### config.mk
export PLATFORM = asap7
export DESIGN_NAME = rx_frame_sync
export DESIGN_NICKNAME = d
export VERILOG_FILES = /design/src/rtl/rx_frame_sync.sv
export SDC_FILE = /design/constraint.sdc
export NUM_CORES = 1
export LEC_CHECK = 0
export BUFFER_PORTS_ARGS = -buffer_cell BUFx2_ASAP7_75t_R
export CORE_UTILIZATION = 43
export CORNER = WC
export CTS_CLUSTER_DIAMETER = 10
export DETAILED_ROUTE_END_ITERATION = 10
export PLACE_DENSITY_LB_ADDON = 0.08
export SYNTH_ARGS = -nofsm -noshare
export SYNTH_HDL_FRONTEND = slang
export SYNTH_SLANG_ARGS = --single-unit
### constraint.sdc
# times in ps, capacitances in fF
create_clock -name sys_clk -period 780 [get_ports sys_clk]
set_clock_uncertainty 20 [all_clocks]
set_input_delay 39 -clock sys_clk [delete_from_list [all_inputs] [get_ports sys_clk]]
set_output_delay 39 -clock sys_clk [all_outputs]
set_load 0.5 [all_outputs]
### src/rtl/rx_frame_sync.sv
// Frame synchroniser for a strobed serial bit stream: hunts for a sync marker,
// then alternates codeword capture and marker checking with a miss flywheel.
module rx_frame_sync #(
  parameter logic [7:0] SYNC_WORD = 8'h7E,
  parameter int         CW_LEN    = 16,
  parameter int         MAX_MISS  = 2
) (
  input  logic              sys_clk,
  input  logic              rst_n,
  input  logic              bit_in,
  input  logic              bit_stb,
  output logic [CW_LEN-1:0] codeword,
  output logic              cw_valid,
  output logic              sync_lock,
  output logic [7:0]        frame_cnt,
  output logic [2:0]        miss_cnt,
  output logic [1:0]        dbg_state_o
);

  localparam int CNT_W = $clog2((CW_LEN > 8) ? CW_LEN : 8);

  typedef enum logic [1:0] {
    HUNT  = 2'd0,
    DATA  = 2'd1,
    CHECK = 2'd2
  } state_t;

  state_t            state_q;
  logic [6:0]        window_q;
  logic [6:0]        marker_q;
  logic [CW_LEN-2:0] cap_q;
  logic [CW_LEN-1:0] codeword_q;
  logic [CNT_W-1:0]  cnt_q;
  logic              cw_valid_q;
  logic              lock_q;
  logic [7:0]        frame_q;
  logic [2:0]        miss_q;

  // Shift registers keep only the older bits; the _d views include the bit
  // being strobed now, so a match is seen on the edge that completes it.
  logic [7:0]        window_d;
  logic [7:0]        marker_d;
  logic [CW_LEN-1:0] cap_d;
  logic [3:0]        miss_inc;
  logic              flywheel;

  assign window_d = {window_q, bit_in};
  assign marker_d = {marker_q, bit_in};
  assign cap_d    = {cap_q, bit_in};
  assign miss_inc = {1'b0, miss_q} + 4'd1;
  assign flywheel = (miss_inc < 4'(MAX_MISS));

  always_ff @(posedge sys_clk) begin
    if (!rst_n) begin
      state_q    <= HUNT;
      window_q   <= '0;
      marker_q   <= '0;
      cap_q      <= '0;
      codeword_q <= '0;
      cnt_q      <= '0;
      cw_valid_q <= 1'b0;
      lock_q     <= 1'b0;
      frame_q    <= '0;
      miss_q     <= '0;
    end else begin
      cw_valid_q <= 1'b0;
      case (state_q)
        HUNT: begin
          if (bit_stb) begin
            window_q <= window_d[6:0];
            if (window_d == SYNC_WORD) begin
              state_q <= DATA;
              cnt_q   <= '0;
              lock_q  <= 1'b1;
              miss_q  <= '0;
            end
          end
        end
        DATA: begin
          if (bit_stb) begin
            cap_q <= cap_d[CW_LEN-2:0];
            if (cnt_q == CNT_W'(CW_LEN - 1)) begin
              codeword_q <= cap_d;
              cw_valid_q <= 1'b1;
              frame_q    <= frame_q + 8'd1;
              cnt_q      <= '0;
              marker_q   <= '0;
              state_q    <= CHECK;
            end else begin
              cnt_q <= cnt_q + 1'b1;
            end
          end
        end
        CHECK: begin
          if (bit_stb) begin
            marker_q <= marker_d[6:0];
            if (cnt_q == CNT_W'(7)) begin
              cnt_q <= '0;
              if (marker_d == SYNC_WORD) begin
                miss_q  <= '0;
                state_q <= DATA;
              end else if (flywheel) begin
                miss_q  <= miss_q + 3'd1;
                state_q <= DATA;
              end else begin
                // Too many bad markers: fall back to a clean hunt.
                miss_q   <= '0;
                lock_q   <= 1'b0;
                window_q <= '0;
                state_q  <= HUNT;
              end
            end else begin
              cnt_q <= cnt_q + 1'b1;
            end
          end
        end
        default: state_q <= HUNT;
      endcase
    end
  end

  assign codeword    = codeword_q;
  assign cw_valid    = cw_valid_q;
  assign sync_lock   = lock_q;
  assign frame_cnt   = frame_q;
  assign miss_cnt    = miss_q;
  assign dbg_state_o = state_q;

endmodule
# --- Word-level counts from Yosys, hierarchy flattened ---
# Index checks and enable logic that the tools add are counted.
totals:
  register_bits: 64
  latch_bits: 0
  mem_bits_rw: 0
  mem_bits_ro: 0
  input_bits: 4
  output_inout_bits: 31
  wordCells: 83
  memories: 0
classes:
  n_addsub: 4
  n_mul: 0
  div_mod_pow: 0
  n_lt_le_gt_ge: 1
  n_eq_ne: 14
  shift: 0
  muxes: 41
  n_bitwise: 0
  reduce_logical: 13
ops:
  columns: ["operator", "count"]
  rows:
  - ["$mux W7", 8]
  - ["$pmux W7 S2", 2]
  - ["$mux W4", 6]
  - ["$mux W3", 6]
  - ["$eq A8 B7 Y1 const B", 2]
  - ["$ne A2 B2 Y1 const B", 8]
  - ["$mux W2", 6]
  - ["$pmux W4 S3", 1]
  - ["$reduce_and A6 Y1", 2]
  - ["$reduce_and A5 Y1", 2]
  - ["$mux W1", 9]
  - ["$add A8 B1 Y8 const B", 1]
  - ["$reduce_and A7 Y1", 1]
  - ["$pmux W2 S3", 1]
  - ["$pmux W3 S2", 1]
  - ["$reduce_and A3 Y1", 2]
  - ["$add A3 B1 Y4 const B", 1]
  - ["$add A4 B1 Y4 const B", 1]
  - ["$eq A4 B3 Y1 const B", 1]
  - ["$eq A4 B4 Y1 const B", 1]
  - ["$lt A4 B2 Y1 const B", 1]
  - ["$reduce_and A4 Y1", 1]
  - ["$reduce_bool A2 Y1", 2]
  - ["$add A3 B1 Y3 const B", 1]
  - ["other kinds (6)", 6]

# --- Logic depth before layout (Yosys ltp) ---
# Gate-level depths: netlist of run 1.
logic_depth:
  depth_word: 7
  mapped_depth: 8
  ltp_nobuf: 5

# --- Worst setup path before layout of run 1 ---
# No wires, ideal clock.
synth_path:
  path_kind: "reg-to-reg"
  startpoint: "reg cnt_q[0]"
  endpoint: "reg frame_q[7] (netlist: frame_cnt[7])"
  setup_time_ps: 27.6
  t_arrival_ps: 430.2
  t_required_ps: 732.4
  path_slack_ps: 302.2
  path_stages_with_launch: 7
  n_path_buf: 1
  synth_period_minus_slack_ps: 477.8
  cell_sequence: "DFFHQNx1 -> BUFx6f -> OR4x2 -> OR5x2 -> OR5x1 -> XNOR2x1 -> AND2x4"
synth_between:
  elab_chain_cells: 2
synth_lines:
  columns: ["element", "line", "text"]
  rows:
  - ["start, declared", "33", "logic [CNT_W-1:0] cnt_q;"]
  - ["start signal, assigned", "90", "cnt_q <= cnt_q + 1'b1;"]
  - ["start signal, assigned", "113", "cnt_q <= cnt_q + 1'b1;"]
  - ["$eq A4 B4 Y1", "82", "if (cnt_q == CNT_W'(CW_LEN - 1)) begin"]
  - ["$reduce_and A3 Y1 (no line)", null, null]
  - ["end signal, assigned", "85", "frame_q <= frame_q + 8'd1;"]
  - ["end, declared", "36", "logic [7:0] frame_q;"]
# No other way between the ends.
# A chain may end at the register's enable or synchronous reset.

# --- Final worst setup path of run 1 ---
layout_path:
  startpoint: "reg cnt_q[0]"
  endpoint: "reg frame_q[2] (netlist: frame_cnt[2])"
# Same word-level chain as after synthesis.

==> metrics.txt, run 1 <==
Worst path max stage delay around 160 ps; via count 2544; Core Area around 96 sq um; io pins 35; worst vdd ir ~1.6 mV; HP Class in2reg; Most common cell on crit path OR4x2; Mean Syn Cell Area about 0.13 sq um; Max Cap Viol 0; final period demand of the worst path ~570 ps; Pre-Repair DR Iteration Count 4; synth top area cells DFFHQNx1, OA211x2, BUFx2; LEAKAGE a little over 0.6 uW; clock sinks 62; Reg-to-Reg End frame_cnt[2]; Top FF cell, synth DFFHQNx1; overall routing resource usage under 10%; Adder-Cell Fraction of Synth Area 0%; ratio of cells with drive above 1 in the final layout between 30% and 40%; DIE HEIGHT ~12 microns; Total Nets Final between 300 and 400; PD cells around 3300 nW/um^2; TritonCTS buffer count 9; Netlist cell types 34; reg2reg path depth 5; WL per Instance ~1.5 microns; Setup-failing EPs final 0; Hold Crit Start bit_stb; fin cells roughly 400; hold path endpoint cnt_q[3]; XOR/XNOR Fraction of Synth Area around 1.6%; worst-margin pin slew about 240 ps; top cells by count, synth DFFHQNx1, INVx1, BUFx2, NAND2x1, OA211x2; pin count of the biggest net entering global routing 46; Worst R2R Setup Slack around 210 ps; RR Startpoint cnt_q[0]; area occupied by multi-input gates approximately 18 sq um; Max transition margin 24.4%; CP cell instances OR4x2, OR4x2, OR3x1, NAND2x1, AND3x1; Crit path required time about 830 ps; CP max-delay cell OR4x2; n_diodes 0; Starting Density roughly 44%; unrepaired setup endpoints after global routing false; first-pass GRT wire length roughly 1.1 mm; hold path cells 4; DR vias/cell a little over 6; Worst-Skew Late Latency 97 ps; post_cts resized 0; Post-DP HPWL slightly above 400 microns; status finished clean; flops & latches, synth a little over 60; crit share post-route 72.6%; clock root buffer BUFx2; placed cells 390; Area Overhead vs Synth 7.42%; H-tree lvl count 3; Die ar. 142 sq um; vias in the first global route about 2400; DR iter-0 viols 91; post-synthesis compound-gate area fraction about a fifth; Clock Tree Buf Depth 2; synth warn 1; fin. max-slew vios 0; post-synthesis simple-gate area fraction approximately 20%; fillcell total roughly 530; Seq. cell area 18.1 sq um; worst setup path startpoint cnt_q[0]; Fmax approximately 1800 MHz; Post-Syn Area 42.2 sq um; Worst EP arrival slightly above 600 ps; Syn Inst Count about 340; Fin Setup TNS 0 ps; CTS clk-pin slew, worst paths 55 ps; CP Class reg2reg; RePlAce Congestion ~0.53; row cnt 36; Die X around 12 microns; DRC violations left 0; ys async rst share 0%; Fin. Hold Viols 0; TritonCTS clock tree built; crit path launch type register; final wirelength approximately 640 microns; Yosys top cell by area DFFHQNx1; worst-path fanout max 36; Buffers on Ports 32; CP Capture Type register; Synth top area share 42.8%; postcts setup bufs 0; Tot Pwr around 150 uW; remaining antenna violation count 0; count leader, synth DFFHQNx1; part of the Yosys area used for sequential elements a little over two fifths; GRT overflow 0; largest family of logic cells by synthesized area compound AO/OA/AOI/OAI gates
[stage by stage]
stage | setup WS (ps) | hold slack, ps | instance area [sq um] | util (%)
after global routing | 196 | 4.76 | 45.4 | 47.2
after CTS | 214 | 5.51 | 45.4 | 47.2
after detailed placement | 222 | 59.1 | 42.8 | 44.5
final | 214 | 11.7 | 45.4 | 47.2
after floorplan | 302 | 35.9 | 42.3 | -
after global placement | 229 | 57.2 | 42.8 | 44.5
[sequential cells by signal, summed over array words and instances (netlist names), 2 cells and up]
signal / flops
cap_q: 15
cnt_q: 4
codeword: 16
marker_q: 7
dbg_state_o: 2
window_q: 7
frame_cnt: 8
[power breakdown]
| group | total, uW | internal [uW] | switching [uW] |
|---|---|---|---|
| combinational | 3.92 | 1.03 | 2.47 |
| sequential | 74.0 | 73.6 | 0.165 |
| clock | 71.1 | 41.3 | 29.8 |
| total | 149 | 116 | 32.4 |
[area by class of cell]
cell class / count / share of cell area, %
clock inverters: 4 / 0.739
well taps: 72 / 4.63
flip-flops and latches: 62 / 39.8
multi-input cells: 169 / 39.2
clock buffers: 12 / 4.34
repair buffers: 38 / 6.14
inverters: 51 / 4.95
tie cells: 2 / 0.193
[timing repair]
item / in CTS / in global routing
endpoints found under the hold margin: 4 / 0
endpoints found under the setup margin: 0 / 0
hold buffers: 4 / 0
[worst max-delay path by stage]
stage,to,slack [ps],depth (start not counted)
2_1_floorplan,frame_cnt[7],302,6
3_3_place_gp,frame_cnt[2],229,5
3_5_place_dp,frame_cnt[2],222,5
4_1_cts,frame_cnt[2],214,5
5_1_grt,frame_cnt[2],196,5
6_report,frame_cnt[2],214,5
[kinds of logic after synthesis]
kind of cell,after synthesis
other,1
buffers and inverters,105
AND/OR/NAND/NOR,90
XOR/XNOR,4
AO/OA/AOI/OAI,75
flip-flops,62
[routing by layer]
layer  share of wire [%]  global-route usage (%)  wire [microns]
M2                    45                    13.9             286
M3                    44                    10.4             279
M4                   7.4                    2.40              47
M5                   3.5                    2.76              22
M6                     0                       0               0
M7                     0                       0               0
[worst max-delay path: cells and delay by family, from the launching register on]
family           cells  cell delay [ps]
AND/OR/NAND/NOR      5              389
flip-flops           1              132
[placed cells by master, fill, tap and decap left out, types with 4 or more instances in the layout]
| cell type | netlist | layout |
|---|---|---|
| DFFHQNx1 | 62 | 62 |
| INVx1 | 50 | 50 |
| BUFx2 | 49 | 46 |
| NAND2x1 | 39 | 39 |
| OA211x2 | 34 | 34 |
| OR3x1 | 14 | 14 |
| AO21x1 | 11 | 11 |
| OA21x2 | 11 | 11 |
| AND3x1 | 8 | 8 |
| NOR2x1 | 8 | 8 |
| OAI22x1 | 7 | 7 |
| OAI21x1 | 6 | 6 |
| AND2x2 | 4 | 4 |
(Power assumes the default switching activity.)
==> run 2, diff against run 1 <==
==> constraint.sdc (replaced) <==
# times in ps, capacitances in fF
create_clock -name sys_clk -period 560 [get_ports sys_clk]
set_clock_uncertainty 20 [all_clocks]
set_input_delay 28 -clock sys_clk [delete_from_list [all_inputs] [get_ports sys_clk]]
set_output_delay 28 -clock sys_clk [all_outputs]
set_load 0.5 [all_outputs]
==> metrics.txt, run 2 (synthesis results as in run 1) <==
n_diodes 0 (unchanged); Core Area 96.1 sq um (unchanged); CP Class reg2reg; Pre-Repair DR Iteration Count 4 (unchanged); Switching Fraction 23.0% (+1.2 points); Crit path required time 613 ps (-221 ps); CTS clk-pin slew, worst paths 52 ps (-4 ps); Max Cap Viol 0 (unchanged); clock sinks 62 (unchanged); RePlAce Congestion 0.531 (-0.11%); worst vdd ir 1.44 mV (-8.2%); Max transition margin 40.4% (+16 points); CP Capture Type register; Fin Setup TNS 0 ps (unchanged); sequential power share 55.7% (+6.1 points); area occupied by multi-input gates 17.8 sq um (unchanged); final wirelength 635 microns (unchanged); DRC violations left 0 (unchanged); clock share of power 41.2% (-6.5 points); Worst EP arrival 547 ps (-73 ps); DR vias/cell 6.19 (-0.20%); Starting Density 44.0% (unchanged); DIE HEIGHT 11.9 microns (unchanged); GRT overflow 0 (unchanged); HP Class in2reg; Worst-Skew Late Latency 95 ps (-2 ps); vias in the first global route 2379 (-1.0%); Area Overhead vs Synth 7.94%; status finished clean; crit share post-route 88.2% (+16 points); worst-path fanout max 6 (-83%); commonest non-fill, non-tap cell in the layout DFFHQNx1; crit path launch type register; pin count of the biggest net entering global routing 42 (-8.7%); Total Nets Final 348 (+3.3%); cell-internal power 142 uW (+22%); ratio of cells with drive above 1 in the final layout 36.1% (+2.1 points); first-pass GRT wire length 1.07 mm (about the same); H-tree lvl count 3 (unchanged); fillcell total 535 (+1.9%); Fmax 2020 MHz (+15%); Die X 11.9 microns (unchanged); fin. max-slew vios 0 (unchanged); highest metal used M5; Placed Area 43.2 sq um (+1.1%); WL per Instance 1.51 microns (-2.6%); Post-DP HPWL 416 microns (+0.68%); TritonCTS buffer count 9 (unchanged); DR iter-0 viols 96 (+5.5%); remaining antenna violation count 0 (unchanged); Clock Tree Buf Depth 2 (unchanged); overall routing resource usage 5.85% (-0.11 points); M3 wire length 269 microns (-3.6%); number of flip-flops under the largest register name 16 (unchanged); Die ar. 142 sq um (unchanged); Buffers on Ports 32 (unchanged); row cnt 36 (unchanged); PD cells 4050 nW/um^2 (+23%); Setup-failing EPs final 0 (unchanged); TritonCTS clock tree built; M2 WL 296 microns (+3.5%); post_cts resized 0 (unchanged); io pins 35 (unchanged); unrepaired setup endpoints after global routing false; clock root buffer BUFx2; most frequent cells in the layout DFFHQNx1, BUFx2, INVx1, NAND2x1, OA211x2; Fin. Hold Viols 0 (unchanged); LEAKAGE 0.622 uW (+0.22%); combinational power share 3.1% (+0.5 points); M4 routed WL 47 microns (unchanged); Design Area, Final 45.6 sq um (+0.48%); final period demand of the worst path 494 ps (-72.1 ps); via count 2607 (+2.5%); worst-margin pin slew 191 ps (-51.3 ps); Tot Pwr 185 uW (+24%); Seq. cell area 18.1 sq um (unchanged); Net Sw Power 42.5 uW (+31%)
run 2: cell types whose count changed in the layout (fill, tap and decap cells not counted):
cell    delta
INVx3      +1
BUFx24     -2
INVx6      -1
BUFx10     +1
BUFx4f     +1
BUFx3      +1
BUFx2     +10
run 2: cell type report:
class | instances | area share [%]
well taps | 72 | 4.61
multi-input cells | 169 | 39.0
clock inverters | 4 | 0.640
flip-flops and latches | 62 | 39.7
repair buffers | 49 | 7.90
tie cells | 2 | 0.192
clock buffers | 12 | 3.10
inverters | 51 | 4.92
run 2: metrics by stage:
stage	util, %	worst slack [ps]	instances	hold slack [ps]
final	47.5	66.0	421	10.2
after floorplan	-	82.2	338	24.9
after global placement	45.0	77.8	396	56.3
after global routing	47.5	49.0	421	8.60
after detailed placement	45.0	74.2	396	55.3
after CTS	47.4	63.7	420	0.266
run 2: worst paths after layout:
kind,from,to,slack (ps),depth (start not counted)
setup reg to reg,cnt_q[1],frame_cnt[7],66,5
hold reg to reg,window_q[3],window_q[4],56,1
setup / recovery,cnt_q[1],frame_cnt[7],66,5
hold / removal,bit_in,window_q[0],10,5
run 2: power by group through the flow:
stage / Sequential [uW] / Clock, uW / Combinational, uW
5_1_grt: 103 / 80.8 / 6.17
6_report: 103 / 76.1 / 5.79
2_1_floorplan: 108 / 0 / 4.83
3_5_place_dp: 108 / 0 / 5.06
4_1_cts: 103 / 77.6 / 5.76
3_3_place_gp: 108 / 0 / 5.08
run 2: layer usage:
metal  up-vias  GRT usage [%]
M3         103           10.2
M6           0              0
M7           -              0
M4          26           2.14
M1        1094              -
M2        1384           14.2
M5           0           2.49
run 2: worst max-delay path: stages (launching register included):
cell,delay [ps]
DFFHQNx1,115
OR4x2,91
OR5x2,103
OR5x1,89
XNOR2x1,24
AND2x4,30
run 2: timing repair:
item                                   4_1_cts  5_1_grt
setup buffers                                0        0
endpoints found under the hold margin        8        1
hold buffers                                 8        1
==> run 3, diff against run 2 <==
--- a/config.mk
+++ b/config.mk
@@ -11,6 +11,7 @@
 export CTS_CLUSTER_DIAMETER = 10
 export DETAILED_ROUTE_END_ITERATION = 10
 export PLACE_DENSITY_LB_ADDON = 0.08
+export REMOVE_ABC_BUFFERS = 1
 export SYNTH_ARGS = -nofsm -noshare
 export SYNTH_HDL_FRONTEND = slang
 export SYNTH_SLANG_ARGS = --single-unit
==> metrics.txt, run 3 (synthesis results as in run 1) <==
status finished clean; via count 2592 (-0.58%); postcts setup bufs 0 (unchanged); Die X 11.9 microns (unchanged); GRT overflow 0 (unchanged); unrepaired setup endpoints after global routing false; Setup-failing EPs final 0 (unchanged); Max Cap Viol 0 (unchanged); ratio of cells with drive above 1 in the final layout 35.2% (-0.93 points); Buffers on Ports 32 (unchanged); TritonCTS buffer count 9 (unchanged); worst-margin pin slew 207 ps (+16.2 ps); number of flip-flops under the largest register name 16 (unchanged); fillcell total 523 (-2.2%); Pre-Repair DR Iteration Count 4 (unchanged); clock sinks 62 (unchanged); Clock Tree Buf Depth 2 (unchanged); Worst EP arrival 546 ps (about the same); fin. max-slew vios 0 (unchanged); fin cells 416 (-1.2%); n_diodes 0 (unchanged); cell count along the critical path 5 (unchanged); Area Overhead vs Synth 7.97% (about the same); final wirelength 647 microns (+1.9%); commonest non-fill, non-tap cell in the layout DFFHQNx1; Fin. Hold Viols 0 (unchanged); clock root buffer BUFx2; final period demand of the worst path 494 ps (+0.291 ps); worst setup path startpoint cnt_q[1]; Core Area 96.1 sq um (unchanged); Bufs and invs on worst path 0 (unchanged); pin count of the biggest net entering global routing 46 (+9.5%); CP Capture Type register; WL per Instance 1.56 microns (+3.1%); LEAKAGE 0.628 uW (+0.96%); PD cells 4280 nW/um^2 (+5.7%); Die ar. 142 sq um (unchanged); Reg-to-Reg End frame_cnt[7]; placed cells 394 (-0.51%); H-tree lvl count 3 (unchanged); TritonCTS clock tree built; Worst-Skew Late Latency 96 ps (about the same); Worst path max stage delay 114 ps (about the same); HP Class in2reg; DR vias/cell 6.23 (+0.62%); worst vdd ir 2.34 mV (+63%); Crit path required time 612 ps (about the same); Max transition margin 35.3% (-5.1 points); remaining antenna violation count 0 (unchanged); CP max-delay cell DFFHQNx1; RR Startpoint cnt_q[1]; Post-DP HPWL 430 microns (+3.5%); row cnt 36 (unchanged); CP Class reg2reg; M3 wire length 287 microns (+6.7%); vias in the first global route 2440 (+2.6%); crit share post-route 88.3% (about the same); critical path's top delay family simple AND/OR/NAND/NOR gates; most frequent cells in the layout DFFHQNx1, BUFx2, INVx1, NAND2x1, OA211x2; Worst R2R Setup Slack 66 ps (about the same); Total Nets Final 343 (-1.4%); M2 WL 291 microns (-1.7%); crit path launch type register; Fmax 2020 MHz (about the same); CP cell instances OR4x2, OR5x2, OR5x1, XNOR2x1, AND2x4; DRC violations left 0 (unchanged); RePlAce Congestion 0.522 (-1.8%); M4 routed WL 40 microns (-15%); reg2reg path depth 5 (unchanged); Starting Density 44.0% (unchanged); DIE HEIGHT 11.9 microns (unchanged); overall routing resource usage 5.93% (+0.081 points); DR iter-0 viols 36 (-63%); critical path capture point frame_cnt[7]; Fin Setup TNS 0 ps (unchanged); first-pass GRT wire length 1.06 mm (-1.1%); CTS clk-pin slew, worst paths 54 ps (+2 ps); worst-path fanout max 6 (unchanged); io pins 35 (unchanged)
run 3: worst min-delay path by stage:
stage / startpoint / end / depth (start not counted)
floorplan: bit_stb / cnt_q[3] / 1
global placement: window_q[6] / window_q[6] / 1
detailed placement: window_q[6] / window_q[6] / 1
CTS: bit_in / window_q[0] / 5
global route: bit_stb / dbg_state_o[1] / 5
finish: bit_stb / dbg_state_o[0] / 4
run 3: final cells by class:
type | instances | area [sq um] | share of cell area, %
Sequential cell | 62 | 18.1 | 39.6
Multi-Input combinational cell | 169 | 17.8 | 39.0
Timing Repair Buffer | 44 | 3.32 | 7.29
Inverter | 51 | 2.25 | 4.92
Tap cell | 72 | 2.10 | 4.60
Clock buffer | 14 | 1.82 | 4.00
Clock inverter | 2 | 0.175 | 0.384
Tie cell | 2 | 0.0875 | 0.192
run 3: worst reg2reg max path: stages (launching register included):
cell and delay [ps]:
DFFHQNx1 114, OR4x2 92, OR5x2 103, OR5x1 89, XNOR2x1 25, AND2x4 30
run 3: routing by layer:
metal | share of wire (%) | GRT usage (%) | up-vias
M7 | 0 | 0 | -
M6 | 0 | 0 | 0
M5 | 4.3 | 3.08 | 0
M4 | 6.2 | 2.05 | 33
M3 | 44 | 10.8 | 93
M2 | 45 | 13.3 | 1383
M1 | - | - | 1083
run 3: stage by stage:
step	power [uW]	setup slack [ps]	util [%]	instance area, sq um	hold WS (ps)
5_1_grt	200	55.5	47.5	45.6	8.47
6_report	195	65.7	47.5	45.6	16.0
3_3_place_gp	113	78.0	44.9	43.2	57.2
2_1_floorplan	110	33.1	-	38.2	10.1
3_5_place_dp	113	74.9	44.9	43.2	57.8
4_1_cts	197	65.7	47.4	45.5	3.60
run 3: what timing repair did:
| item | 4_1_cts | 5_1_grt |
|---|---|---|
| resized for setup | 0 | 0 |
| hold buffers | 5 | 1 |
| endpoints found under the hold margin | 7 | 1 |
run 3: power by group:
part | switching, uW | total [uW] | internal (uW)
combinational | 3.49 | 5.42 | 1.50
clock | 38.8 | 87.0 | 48.2
sequential | 0.234 | 103 | 103
